===== config.mk =====
export PLATFORM = asap7
export DESIGN_NAME = jogador_automatico
export DESIGN_NICKNAME = d
export VERILOG_FILES = /design/src/rtl/jogador_automatico.sv
export SDC_FILE = /design/constraint.sdc
export NUM_CORES = 1
export LEC_CHECK = 0
export BUFFER_PORTS_ARGS = -buffer_cell BUFx3_ASAP7_75t_R
export CORE_ASPECT_RATIO = 0.8
export CORE_MARGIN = 0.5
export CORE_UTILIZATION = 35
export CORNER = TC
export DETAILED_ROUTE_END_ITERATION = 12
export GPL_TIMING_DRIVEN = 0
export PLACE_DENSITY_LB_ADDON = 0.2
export SYNTH_ARGS = -nofsm -noshare
export SYNTH_HDL_FRONTEND = slang
export SYNTH_SLANG_ARGS = --single-unit

===== constraint.sdc =====
# times in ps, capacitances in fF
create_clock -name clock -period 1200 [get_ports clock]
set_input_delay 60 -clock clock [delete_from_list [all_inputs] [get_ports clock]]
set_output_delay 60 -clock clock [all_outputs]
set_load 3 [all_outputs]

===== src/rtl/jogador_automatico.sv =====
// Auto-player for the memory game: records each one-hot LED value the game presents,
// then replays the recorded sequence on botoes with fixed press/release timing.
module jogador_automatico #(
    parameter int PRESS_CYCLES = 3,
    parameter int GAP_CYCLES   = 2503,
    parameter int DEPTH        = 16
) (
    input  logic       clock,
    input  logic       reset,
    input  logic       habilitar,
    input  logic [3:0] leds,
    input  logic       vez_jogador,
    input  logic       ganhou,
    input  logic       perdeu,
    input  logic       errar_en,
    input  logic [3:0] errar_indice,
    output logic [3:0] botoes,
    output logic       ocupado,
    output logic       fim,
    output logic       overflow,
    output logic [3:0] db_estado,
    output logic [4:0] db_contagem
);

    localparam int         AW         = (DEPTH > 1) ? $clog2(DEPTH) : 1;
    localparam logic [4:0] CNT_MAX    = 5'(DEPTH);
    localparam logic [11:0] PRESS_LAST = 12'(PRESS_CYCLES - 1);
    localparam logic [11:0] GAP_LAST   = 12'(GAP_CYCLES - 1);

    typedef enum logic [3:0] {
        OCIOSO    = 4'd0,
        CAPTURA   = 4'd1,
        ESPERA    = 4'd2,
        PRESSIONA = 4'd3,
        SOLTA     = 4'd4,
        AGUARDA   = 4'd5,
        FIM       = 4'd6
    } estado_t;

    estado_t     estado_q, estado_d;
    logic [3:0]  leds_ant_q;
    logic        vez_ant_q;
    logic [4:0]  cnt_q, cnt_d;
    logic [4:0]  rd_q, rd_d;
    logic [11:0] tmr_q, tmr_d;
    logic [3:0]  botoes_q, botoes_d;
    logic        ocupado_q, ocupado_d;
    logic        fim_q, fim_d;
    logic        overflow_q, overflow_d;
    logic [3:0]  mem_q [DEPTH];

    logic        evento_cap;
    logic        cap_we;
    logic [3:0]  valor_press;

    function automatic logic um_quente(input logic [3:0] v);
        return (v != 4'd0) && ((v & (v - 4'd1)) == 4'd0);
    endfunction

    function automatic logic [3:0] rot_esq(input logic [3:0] v);
        return {v[2:0], v[3]};
    endfunction

    assign evento_cap = (estado_q == CAPTURA) && !vez_jogador &&
                        (leds_ant_q == 4'd0) && um_quente(leds);

    always_comb begin
        estado_d   = estado_q;
        cnt_d      = cnt_q;
        rd_d       = rd_q;
        tmr_d      = tmr_q;
        overflow_d = overflow_q;
        cap_we     = 1'b0;

        if (!habilitar) begin
            estado_d = OCIOSO;
            cnt_d    = 5'd0;
        end else if ((ganhou || perdeu) && estado_q != OCIOSO) begin
            estado_d = FIM;
        end else if (!vez_jogador &&
                     (estado_q == ESPERA || estado_q == PRESSIONA || estado_q == SOLTA)) begin
            estado_d = CAPTURA;
            cnt_d    = 5'd0;
        end else begin
            case (estado_q)
                OCIOSO: begin
                    cnt_d    = 5'd0;
                    estado_d = CAPTURA;
                end
                CAPTURA: begin
                    if (evento_cap) begin
                        if (cnt_q < CNT_MAX) begin
                            cap_we = 1'b1;
                            cnt_d  = cnt_q + 5'd1;
                        end else begin
                            overflow_d = 1'b1;
                        end
                    end
                    // Use the post-capture count so a same-cycle capture is replayed too.
                    if (vez_jogador && !vez_ant_q && cnt_d != 5'd0) begin
                        estado_d = ESPERA;
                        rd_d     = 5'd0;
                        tmr_d    = 12'd0;
                    end
                end
                ESPERA: begin
                    if (tmr_q == GAP_LAST) begin
                        estado_d = PRESSIONA;
                        tmr_d    = 12'd0;
                    end else begin
                        tmr_d = tmr_q + 12'd1;
                    end
                end
                PRESSIONA: begin
                    if (tmr_q == PRESS_LAST) begin
                        estado_d = SOLTA;
                        rd_d     = rd_q + 5'd1;
                        tmr_d    = 12'd0;
                    end else begin
                        tmr_d = tmr_q + 12'd1;
                    end
                end
                SOLTA: begin
                    if (tmr_q == GAP_LAST) begin
                        tmr_d    = 12'd0;
                        estado_d = (rd_q == cnt_q) ? AGUARDA : PRESSIONA;
                    end else begin
                        tmr_d = tmr_q + 12'd1;
                    end
                end
                AGUARDA: begin
                    if (!vez_jogador) begin
                        estado_d = CAPTURA;
                        cnt_d    = 5'd0;
                    end
                end
                FIM:     estado_d = FIM;
                default: estado_d = OCIOSO;
            endcase
        end
    end

    // Outputs are derived from the next state so they change on the same edge as the state.
    always_comb begin
        valor_press = mem_q[rd_d[AW-1:0]];
        if (errar_en && rd_d == {1'b0, errar_indice})
            valor_press = rot_esq(valor_press);
        botoes_d  = (estado_d == PRESSIONA) ? valor_press : 4'd0;
        ocupado_d = (estado_d == ESPERA) || (estado_d == PRESSIONA) || (estado_d == SOLTA);
        fim_d     = (estado_d == FIM);
    end

    always_ff @(posedge clock) begin
        if (reset) begin
            estado_q   <= OCIOSO;
            leds_ant_q <= 4'd0;
            vez_ant_q  <= 1'b0;
            cnt_q      <= 5'd0;
            rd_q       <= 5'd0;
            tmr_q      <= 12'd0;
            botoes_q   <= 4'd0;
            ocupado_q  <= 1'b0;
            fim_q      <= 1'b0;
            overflow_q <= 1'b0;
        end else begin
            estado_q   <= estado_d;
            leds_ant_q <= leds;
            vez_ant_q  <= vez_jogador;
            cnt_q      <= cnt_d;
            rd_q       <= rd_d;
            tmr_q      <= tmr_d;
            botoes_q   <= botoes_d;
            ocupado_q  <= ocupado_d;
            fim_q      <= fim_d;
            overflow_q <= overflow_d;
        end
    end

    always_ff @(posedge clock) begin
        if (cap_we)
            mem_q[cnt_q[AW-1:0]] <= leds;
    end

    assign botoes      = botoes_q;
    assign ocupado     = ocupado_q;
    assign fim         = fim_q;
    assign overflow    = overflow_q;
    assign db_estado   = 4'(estado_q);
    assign db_contagem = cnt_q;

endmodule


Word level (Yosys, flattened, before mapping)
Memories as Yosys holds them, arrays and structs flattened.
Index checks and enable logic that the tools add are counted.
{ "word_totals": {"ramBits": 64, "inputBits": 15, "reg_bits": 38, "latch_bits": 0, "n_memories": 1, "romBits": 0} }
{ "memory_table": {"columns": ["name", "words", "word_bits", "rd", "rd_ports_with_merged_regs", "wr", "line_no", "text"], "rows": [
  ["mem_q", 16, 4, 1, 0, 1, "50", "logic [3:0] mem_q [DEPTH];"]
]} }
{ "classes": {"shift": 0, "n_mux": 38, "n_addsub": 4, "n_reduce_logical": 30, "n_eq_ne": 16, "n_mul": 0, "div": 0, "order_cmp": 1, "n_bitwise": 6} }
{ "op_table": {"columns": ["op", "count"], "rows": [
  ["two-way mux 5 bit", 13],
  ["two-way mux 12 bit", 3],
  ["two-way mux 4 bit", 9],
  ["case mux 12 bit (3 select lines)", 1],
  ["case mux 4 bit (7 select lines)", 1],
  ["== test 4 x 3 -> 1 bit (second input constant)", 5],
  ["== test 4 x 2 -> 1 bit (second input constant)", 4],
  ["case mux 5 bit (3 select lines)", 1],
  ["adder 12 x 1 -> 12 bit (second input constant)", 1],
  ["== test 12 bit (second input constant)", 1],
  ["== test 12 x 2 -> 1 bit (second input constant)", 1],
  ["logical NOT 4 bit", 3],
  ["nonzero test 4 bit", 3],
  ["adder 5 x 1 -> 5 bit (second input constant)", 2],
  ["case mux 5 bit (2 select lines)", 1],
  ["logical AND 1 bit", 9],
  ["two-way mux 1 bit", 8],
  ["AND reduction 6 bit", 1],
  ["OR reduction 2 bit", 3],
  ["== test 5 x 4 -> 1 bit", 1],
  ["== test 5 bit", 1],
  ["logical OR 1 bit", 5],
  ["< comparator 5 bit (second input constant)", 1],
  ["NOT 1 bit", 5],
  ["other kinds (11)", 12]
]} }

Logic depth before layout (Yosys ltp)
Gate-level depths: netlist (run 1).
{ "logic_depth": {"depth_word": 20, "mapped_depth": 12, "ltp_nobuf": 10} }

Least setup slack after synthesis (run 1)
OpenSTA, ideal clock, no wires.
{ "synth_timing": {"path_type": "register -> register", "startpoint": "register tmr_q[7]", "endpoint": "register botoes_q[0], in the netlist botoes[0]", "path_stages_with_launch": 11, "synth_period_minus_slack_ps": 417.4, "path_slack_ps": 782.6, "t_arrival_ps": 398.9, "required_time_ps": 1181.5, "path_buffers": 0, "cell_sequence": "DFFHQNx1 -> AND5x1 -> AND5x2 -> AND4x2 -> NAND2x1 -> OA211x2 -> NOR2x1 -> XNOR2x2 -> OR4x1 -> NOR2x1 -> AO22x2"} }
{ "synth_via": {"elab_chain_cells": 9, "elab_cells_between_ends": 21} }
{ "synth_lines": {"columns": ["element", "line_no", "text"], "rows": [
  ["from (decl)", "45", "logic [11:0] tmr_q, tmr_d;"],
  ["from (signal assigned)", "171", "tmr_q <= tmr_d;"],
  ["parallel branches: the longest is 9 deep, another holds memory (16 x 4 bit)", null, null],
  ["to (signal assigned)", "172", "botoes_q <= botoes_d;"],
  ["to (decl)", "46", "logic [3:0] botoes_q, botoes_d;"]
]} }
Several ways; the timed one is not identified.
A chain may end at the register's enable or synchronous reset.

Worst setup path after layout (run 1)
{ "layout_timing": {"startpoint": "register estado_q[2], in the netlist db_estado[2]", "endpoint": "register botoes_q[3], in the netlist botoes[3]"} }
{ "layout_via": {"elab_chain_cells": 19, "elab_cells_between_ends": 43} }
{ "layout_lines": {"columns": ["element", "line_no", "text"], "rows": [
  ["from (decl)", "40", "estado_t estado_q, estado_d;"],
  ["from (signal assigned)", "166", "estado_q <= estado_d;"],
  ["parallel branches: the longest is 19 deep, another holds two-way mux 5 bit", null, null]
]} }
Several ways; the timed one is not identified. The select of a mux whose other input is x is not followed.

==> metrics.cfg, run 1 <==
[cts]
cts-buffers-inserted = 9
clock-sinks = 101
cts_hold_buf = 0
cts_tree = built
clock_latency_ps = 68
clockBufferDepth = 2
post_cts_resized = 0
clkTransAtPathRegs_ps = 30
cts_setup_buffers = 0
cts-root-buf = BUFx4
htreeDepth = 3

[detailed_routing]
wl_m4_um = 162
wl_m3_um = 715
drt_first_iter_violations = 154
wl_m2_um = 819
dr.pass1.iters = 6
num_vias = 5657
routedWlPerCell_um = 2.238
drc = 0
ant_nets = 0
via_per_inst = 7.356
wirelength_mm = 1.721

[synthesis]
ys_async_sr_fraction_pct = 0
synth_simple_gate_area_share_pct = 31.22
synth_seq_cells = 101
synth_area_um2 = 80.38
synth.lib_cells_used.distinct = 44
syn_inst = 626
ys_seq_area_share_pct = 36.64
synth_area_per_cell_um2 = 0.1284
synth_ff_type = DFFHQNx1
synth_comb_area_leader = simple AND/OR/NAND/NOR gates
synth_warnings = 1
syn_nets = 641
synth_compound_area_share_pct = 23.58
synth-adder-area-share_pct = 0
yosys.area_share.xor_xnor_pct = 3.011

[layout]
diodes = 0
post_route_cells_drive_above_1_share_pct = 42.30
nets = 679
filler_cell_count = 1117
synthToLayoutAreaGrowth_pct = 8.924

[die]
pin_count = 31
coreArea_um2 = 228.2
floorplan.rows = 50
initial_core_util_pct = 35.23
die_height_um = 14.55
dieWidth_um = 17.94
die_area_um2 = 261.1

[power_and_ir_drop]
ir_drop_mv = 0.6602
clockPowerShare_pct = 30.6
p_leak_nw = 88.88
switching_share_pct = 26.31
comb_power_share_pct = 18.1
pwr-share-seq_pct = 51.4
power_switching_w = 0.00005184
powerDensity_nw_per_um2 = 2251
finalPower_w = 0.0001970
p_int_w = 0.0001451

[placed_design]
dp_hpwl_mm = 1.308
port_buffers = 27
place_ws_ps = 728.7
gp_congestion = 0.5950

[timing]
setup_violations = 0
period_minus_slack_ps = 456.5
period_share_pct = 38.04
max_freq_mhz = 2191
worst_slack_ps = 743.5
rsz0062_at_grt = false
timing.final.hold_violations = 0
slew_violations = 0
finalHoldWorstSlack_ps = 18.87
skew_ps = 5.717
setup_tns_ps = 0
slew_headroom_pct = 74.46
worstMarginPinSlew_ps = 81.72

[setup_path]
critPathMaxFanout = 10
worstPathArrival_ps = 512
worstPathRequired_ps = 1256
cpPeakStageDelay_ps = 56
crit_path_end_kind = register
worst_setup_path_start_kind = register
critPathSlowestCell = DFFHQNx1
crit_top_cell = AND2x2
critical_path_class = register to register
crit_chain = BUFx3 > AND2x2 > AND2x2 > AND3x1 > AOI21x1 > OA21x2 > BUFx3 > AND2x2 > AO221x1 > AO33x2 > AOI211x1 > AO22x2

[global_route]
overflow = 0
busiest_layer = M2
grt_use_total_pct = 8.151
grtUsagem2_pct = 21.64
grt_pass1_vias = 5063
grt_pass1_wl_mm = 2.636
grt_util_m4_pct = 3.159
m3_usage_pct = 13.77
grt_max_degree = 16

[min_path]
holdCritPathClass = input pin to register

[status]
status = completed

[flow_run]
maxCapViolations = 0

==> power by group through the flow <==
stage               clock [W]  sequential (W)  combinational (W)
floorplan                   0        0.000105          0.0000290
global placement            0        0.000105          0.0000354
global route        0.0000641        0.000101          0.0000371
finish              0.0000602        0.000101          0.0000356
CTS                 0.0000613        0.000101          0.0000356
detailed placement          0        0.000105          0.0000354
==> layer usage <==
layer | vias up | share of wire [%]
M7 | - | 0
M6 | 0 | 0
M5 | 0 | 1.4
M4 | 31 | 9.4
M3 | 301 | 42
M2 | 3098 | 48
M1 | 2227 | -
==> final timing paths <==
kind	startpoint	endpoint	slack, ps	cells past startpoint
max	db_estado[2]	botoes[3]	744	12
min	vez_jogador	vez_ant_q	19	2
max reg2reg	db_estado[2]	botoes[3]	744	12
min reg2reg	overflow	overflow	53	1
==> layout make-up <==
cell class | count | area (um^2) | share of cell area (%)
well taps | 100 | 2.916 | 3.331
multi-input cells | 453 | 46.47 | 53.07
plain buffers | 32 | 2.668 | 3.047
repair buffers | 27 | 2.362 | 2.698
clock buffers | 15 | 1.793 | 2.048
inverters | 39 | 1.750 | 1.998
tie cells | 1 | 0.04374 | 0.04996
flip-flops and latches | 101 | 29.45 | 33.64
clock inverters | 1 | 0.1021 | 0.1166
==> layout by cell type, fill, tap and decap left out, types with 5 or more instances in the layout <==
master      n
AND2x2     79
AND3x1     11
AO21x1     22
AO221x1    13
AOI211x1    5
AOI21x1    13
BUFx2      22
BUFx3      35
BUFx4      10
DFFHQNx1  101
INVx1      37
NAND2x1    97
NAND3x1     5
NOR2x1     17
OA211x2    10
OA21x2     80
OAI21x1     8
OR3x1      31
OR4x1       8
XOR2x2     10
==> through the flow <==
stage          area [um^2]  utilization (%)  cells
6_report             87.55            38.37    769
3_5_place_dp         85.66            37.54    753
4_1_cts              87.55            38.37    769
2_1_floorplan        80.38                -    626
3_3_place_gp         85.66            37.54    753
5_1_grt              87.55            38.37    769
==> flip-flops by register name, summed over array words and instances (netlist names) <==
name and count:
overflow 1, botoes 4, ocupado 1, db_estado 3, rd_q 5, tmr_q 12, leds_ant_q 4, vez_ant_q 1
mem_q 64, db_contagem 5, fim 1
==> critical path, delay by kind of cell (launching register included) <==
kind / cells / cell delay [ps]
flops: 1 / 56
simple gates: 4 / 117
compound gates: 6 / 199
buf+inv: 2 / 61
==> cells in the mapped netlist, types with 4 or more instances <==
cell      instances  area share, %
XOR2x2           10            2.0
AND4x1            4           0.51
AO22x2            4           0.73
OR2x2             4           0.44
AO33x2            4           0.73
NAND2x1          97             11
AOI211x1          5            1.1
BUFx3             8           0.87
AND3x1           11            1.2
INVx1            37            2.0
OR5x1             4           0.58
OA211x2          10            1.5
OR3x1            31            3.4
OAI21x1           8            1.2
DFFHQNx1        101             37
OR4x1             8            1.0
AO221x1          13            2.4
XNOR2x2           4           0.80
BUFx2            20            1.8
OA21x2           80             10
AOI21x1          13            1.9
AO21x1           22            2.4
AND2x2           79            8.6
NAND3x1           5            1.0
NOR2x1           17            1.9
==> kinds of logic (layout without fill, tap and decap cells) <==
| kind of cell | after synthesis | count (layout) |
|---|---|---|
| xor+xnor | 15 | 15 |
| flops | 101 | 101 |
| buf+inv | 71 | 114 |
| compound gates | 167 | 167 |
| simple gates | 271 | 271 |
| other cells | 1 | 1 |
No activity file was read; power rests on OpenSTA's default activity.
==> run 2: changes to the inputs <==
- ABC_AREA: default -> 1
- clock period: 1200 -> 430 ps (I/O delays scaled with it)
==> metrics.cfg, run 2 <==
[status]
status = finished, violations left
violations = negative setup slack

[detailed_routing]
drc = 0
routedWlPerCell_um = 2.063
ant_nets = 0
wirelength_mm = 2.051
num_vias = 6672
dr.pass1.iters = 3
drt_first_iter_violations = 127
via_per_inst = 6.712

[placed_design]
port_buffers = 28
place_ws_ps = -47.25
dpl_cell_area_um2 = 103.9
dp_hpwl_mm = 1.583
gp_congestion = 0.5653
dp_cells = 950

[layout]
nets = 894
fin_cells = 994
mostFrequentLayoutCells = INVx1, DFFHQNx1, AO21x1, AND3x1, OAI21x1
largest_reg_flops = 64
synthToLayoutAreaGrowth_pct = 10.28
final_common_cell = INVx1
design_area_um2 = 108.4
post_route_cells_drive_above_1_share_pct = 26.24
diodes = 0
final_util_pct = 39.06

[power_and_ir_drop]
ir_drop_mv = 1.927
p_leak_nw = 114.5
powerDensity_nw_per_um2 = 4922

[die]
floorplan.rows = 55
pin_count = 31
coreArea_um2 = 277.5
dieWidth_um = 19.73
die_height_um = 15.99
die_area_um2 = 315.5
initial_core_util_pct = 35.42

[global_route]
overflow = 0
grt_util_m4_pct = 1.865
busiest_layer = M2
m3_usage_pct = 14.96
grt_use_total_pct = 8.073
grt_max_degree = 17
grt_pass1_vias = 6016
grtUsagem2_pct = 21.42
grt_pass1_wl_mm = 3.179

[synthesis]
synthTopCellsByCount = INVx1, DFFHQNx1, AO21x1
synth_warnings = 1
synth_area_um2 = 98.27
syn_nets = 827
post-synth-top-area-fraction_pct = 29.97
ys_seq_area_share_pct = 29.97
synth_seq_cells = 101
syn_inst = 812
synth_ff_type = DFFHQNx1
synth_area_per_cell_um2 = 0.1210
ys_async_sr_fraction_pct = 0
synth.most_common_cell = INVx1
synth.lib_cells_used.distinct = 47
synth_area_leaders = DFFHQNx1, OAI21x1, AO21x1
yosys.area.top_type = DFFHQNx1

[setup_path]
crit_family = simple AND/OR/NAND/NOR gates
worstPathArrival_ps = 514
critPathSlowestCell = DFFHQNx1
cpPeakStageDelay_ps = 65
critical_path_class = register to register
crit_path_end_kind = register
crit_top_cell = OAI21x1
worstPathRequired_ps = 495
crit_chain = BUFx16f > INVx4 > OR3x2 > OAI21x1 > AND2x4 > NAND2x2 > OR4x1 > INVx1 > OAI21x1 > BUFx6f > BUFx6f > BUFx12f > NAND3x1 > AOI21x1 > OAI21x1 > AOI21x1 > OAI21x1 > AOI21x1
worst_setup_path_start_kind = register
cp_num_buf_inv = 6
critPathMaxFanout = 10

[cts]
cts_tree = built
clkTransAtPathRegs_ps = 31
cts-buffers-inserted = 9
clock_latency_ps = 71
clockBufferDepth = 2
cts-root-buf = BUFx4
htreeDepth = 3
clock-sinks = 101

[flow_run]
maxCapViolations = 0

[timing]
skew_ps = 6.240
period_minus_slack_ps = 449.4
max_freq_mhz = 2225
slew_violations = 0
setup_tns_ps = -75.97
worstMarginPinSlew_ps = 78.95
timing.final.hold_violations = 0
rsz0062_at_grt = true
period_share_pct = 104.5
slew_headroom_pct = 75.33
setup_violations = 4
worst_slack_ps = -19.37

[min_path]
holdCritPathClass = input pin to register

[run 2: cell count changes in the layout (fill, tap and decap cells not counted), moves of 31 or more]
cell	change
NOR2x1	+49
NAND2x1	-79
AND3x1	+59
OAI21x1	+60
INVx1	+88
AND2x2	-42
AOI21x1	+41
OA21x2	-76
AO21x1	+63
NAND3x1	+31
[run 2: layout make-up]
cell class	count	area (um^2)
fill	1421	169.1
multi-input combinational	521	56.89
sequential	101	29.47
inverter	139	6.619
buffer	50	5.424
timing repair buffer	56	4.928
tap	110	3.208
clock buffer	13	1.473
clock inverter	3	0.3208
tie	1	0.04374
[run 2: metrics by stage]
step | hold WS (ps) | power [W]
after CTS | 1.363 | 0.0005349
after global placement | 58.56 | 0.0003751
after global routing | 0.7856 | 0.0005482
after detailed placement | 58.30 | 0.0003748
after floorplan | 41.53 | 0.0003608
final | 1.790 | 0.0005334
[run 2: cells by family after synthesis]
group	after synthesis	share of synthesized area (%)
DFF	101	29.97
buffers and inverters	189	12.15
and+or+nand+nor	281	30.79
xor gates and xnor gates	19	3.116
other	1	0.04451
AOI/OAI and AO/OA	221	23.93
[run 2: power breakdown]
part	internal, W	switching, W
logic	0.0000347	0.0000496
registers	0.000281	0.00000305
clock network	0.0000665	0.0000981
total	0.000382	0.000151
[run 2: final timing paths]
check                                   from           end  slack (ps)  cells after the start
worst max-delay path            db_estado[2]     botoes[3]         -19                     18
worst min-delay path                   reset  db_estado[0]           2                      4
worst max register to register  db_estado[2]     botoes[3]         -19                     18
worst min register to register      overflow      overflow          67                      2
[run 2: repair_timing]
action	4_1_cts	5_1_grt
hold buffers	7	1
setup endpoints to repair	14	12
gates resized for setup	3	6
setup buffers	9	11
pin swaps	15	18
endpoints found under the hold margin	9	1
[run 2: worst register-to-register path, stage by stage (launching register included)]
cell      delay, ps
DFFHQNx1         65
BUFx16f          27
INVx4            10
OR3x2            38
OAI21x1          17
AND2x4           28
NAND2x2          15
OR4x1            47
INVx1            16
OAI21x1          14
BUFx6f           24
BUFx6f           23
BUFx12f          20
NAND3x1          20
AOI21x1          15
OAI21x1          16
AOI21x1          18
OAI21x1          20
AOI21x1          13
[run 2: routing by layer]
layer  wire, um  share of wire [%]
M7            0                  0
M6            0                  0
M5           25                1.2
M4           85                4.1
M3          948                 46
M2          991                 48
==> run 3: changes to the inputs <==
- clock period: 430 -> 550 ps (I/O delays scaled with it)
==> metrics.cfg, run 3 (synthesis gave the netlist of run 2 again) <==
[timing]
rsz0062_at_grt = false
period_share_pct = 88.89
worst_slack_ps = 61.08
slew_headroom_pct = 66.80
slew_violations = 0
period_minus_slack_ps = 488.9
timing.final.hold_violations = 0
setup_violations = 0
worstMarginPinSlew_ps = 106.2
max_freq_mhz = 2045
skew_ps = 6.707
setup_tns_ps = 0

[status]
status = completed

[global_route]
grt_pass1_wl_mm = 3.173
grt_pass1_vias = 5887
overflow = 0
grt_use_total_pct = 8.118
grt_max_degree = 19

[layout]
synthToLayoutAreaGrowth_pct = 8.561
mostFrequentLayoutCells = INVx1, DFFHQNx1, AO21x1, AND3x1, OAI21x1
nets = 873
final_common_cell = INVx1
diodes = 0
post_route_cells_drive_above_1_share_pct = 23.99
largest_reg_flops = 64
filler_cell_count = 1424

[power_and_ir_drop]
ir_drop_mv = 1.460
powerDensity_nw_per_um2 = 3990
p_leak_nw = 110.2

[setup_path]
reg2reg_from = db_estado[0]
startpoint = db_estado[0]
critical_path_class = register to register
worstPathRequired_ps = 614
critPathSlowestCell = DFFHQNx1
cpPeakStageDelay_ps = 81
rr_worst_depth = 18
crit_chain = INVx6 > NAND2x2 > NOR2x2 > NAND2x2 > NOR3x2 > NAND2x2 > NAND2x2 > INVx2 > NAND2x1 > OAI21x1 > AOI21x1 > OAI21x1 > BUFx6f > AOI21x1 > OAI21x1 > AOI21x1 > OAI21x1 > AOI21x1
r2r_setup_slack_ps = 61
rr_endpoint = botoes[2]
endpoint = botoes[2]
worstPathArrival_ps = 553
critPathMaxFanout = 10
crit_path_end_kind = register
worst_setup_path_start_kind = register

[detailed_routing]
ant_nets = 0
drc = 0
num_vias = 6477
dr.pass1.iters = 4
via_per_inst = 6.657
wl_m2_um = 998
wl_m4_um = 103
drt_first_iter_violations = 82
routedWlPerCell_um = 2.086
wl_m3_um = 907
wirelength_mm = 2.030

[placed_design]
gp_congestion = 0.5618
port_buffers = 28
place_ws_ps = 70.56
dp_hpwl_mm = 1.587

[die]
pin_count = 31
floorplan.rows = 55
die_height_um = 15.99
coreArea_um2 = 277.5
die_area_um2 = 315.5
initial_core_util_pct = 35.42
dieWidth_um = 19.73

[cts]
clock_latency_ps = 71
clock-sinks = 101
cts_setup_buffers = 0
cts-buffers-inserted = 9
cts_hold_buf = 7
clkTransAtPathRegs_ps = 34
cts_tree = built
htreeDepth = 3
clockBufferDepth = 2
cts-root-buf = BUFx4
post_cts_resized = 0

[flow_run]
maxCapViolations = 0

[min_path]
holdCritPathClass = input pin to register

run 3: worst max-delay path: cells and delay by family (launching register included):
family / cells / cell delay (ps)
AO/OA/AOI/OAI: 8 / 183
buffers and inverters: 3 / 71
flip-flops: 1 / 81
AND/OR/NAND/NOR: 7 / 136
run 3: how the worst min path moves through the flow:
stage / start / endpoint / slack, ps / cells past startpoint
after floorplan: vez_jogador / vez_ant_q / 48 / 2
after global placement: reset / tmr_q[5] / 64 / 2
after detailed placement: reset / tmr_q[5] / 64 / 2
after CTS: perdeu / ocupado / 6 / 4
after global routing: leds[3] / mem_q[7][3] / 6 / 4
final: perdeu / ocupado / 9 / 4
run 3: report_power, final:
group / switching, W / internal, W
sequential: 0.00000245 / 0.000220
combinational: 0.0000376 / 0.0000242
clock: 0.0000841 / 0.0000575
run 3: final cells by class:
| type | count | area, um^2 | share of cell area [%] |
|---|---|---|---|
| Buffer | 50 | 5.351 | 5.016 |
| Clock buffer | 11 | 1.473 | 1.380 |
| Clock inverter | 5 | 0.7727 | 0.7243 |
| Inverter | 139 | 6.590 | 6.177 |
| Multi-Input combinational cell | 521 | 56.83 | 53.27 |
| Sequential cell | 101 | 29.45 | 27.61 |
| Tap cell | 110 | 3.208 | 3.007 |
| Tie cell | 1 | 0.04374 | 0.04100 |
| Timing Repair Buffer | 35 | 2.960 | 2.774 |
run 3: per-layer routing:
layer,share of wire [%],global-route usage [%],vias to the layer above
M6,0,0,0
M2,49,22.23,3511
M1,-,-,2716
M5,0.99,1.063,0
M4,5.1,1.927,33
M3,45,14.60,217
M7,0,0,-
run 3: stage by stage:
stage / hold WS (ps) / area (um^2) / util (%) / total power [W] / instances
finish: 9.011 / 106.7 / 38.45 / 0.0004257 / 973
floorplan: 47.53 / 98.27 / - / 0.0002821 / 812
global placement: 64.35 / 103.9 / 37.46 / 0.0002932 / 950
CTS: 5.591 / 106.7 / 38.45 / 0.0004293 / 973
detailed placement: 63.80 / 103.9 / 37.46 / 0.0002931 / 950
global route: 5.727 / 106.7 / 38.45 / 0.0004385 / 973
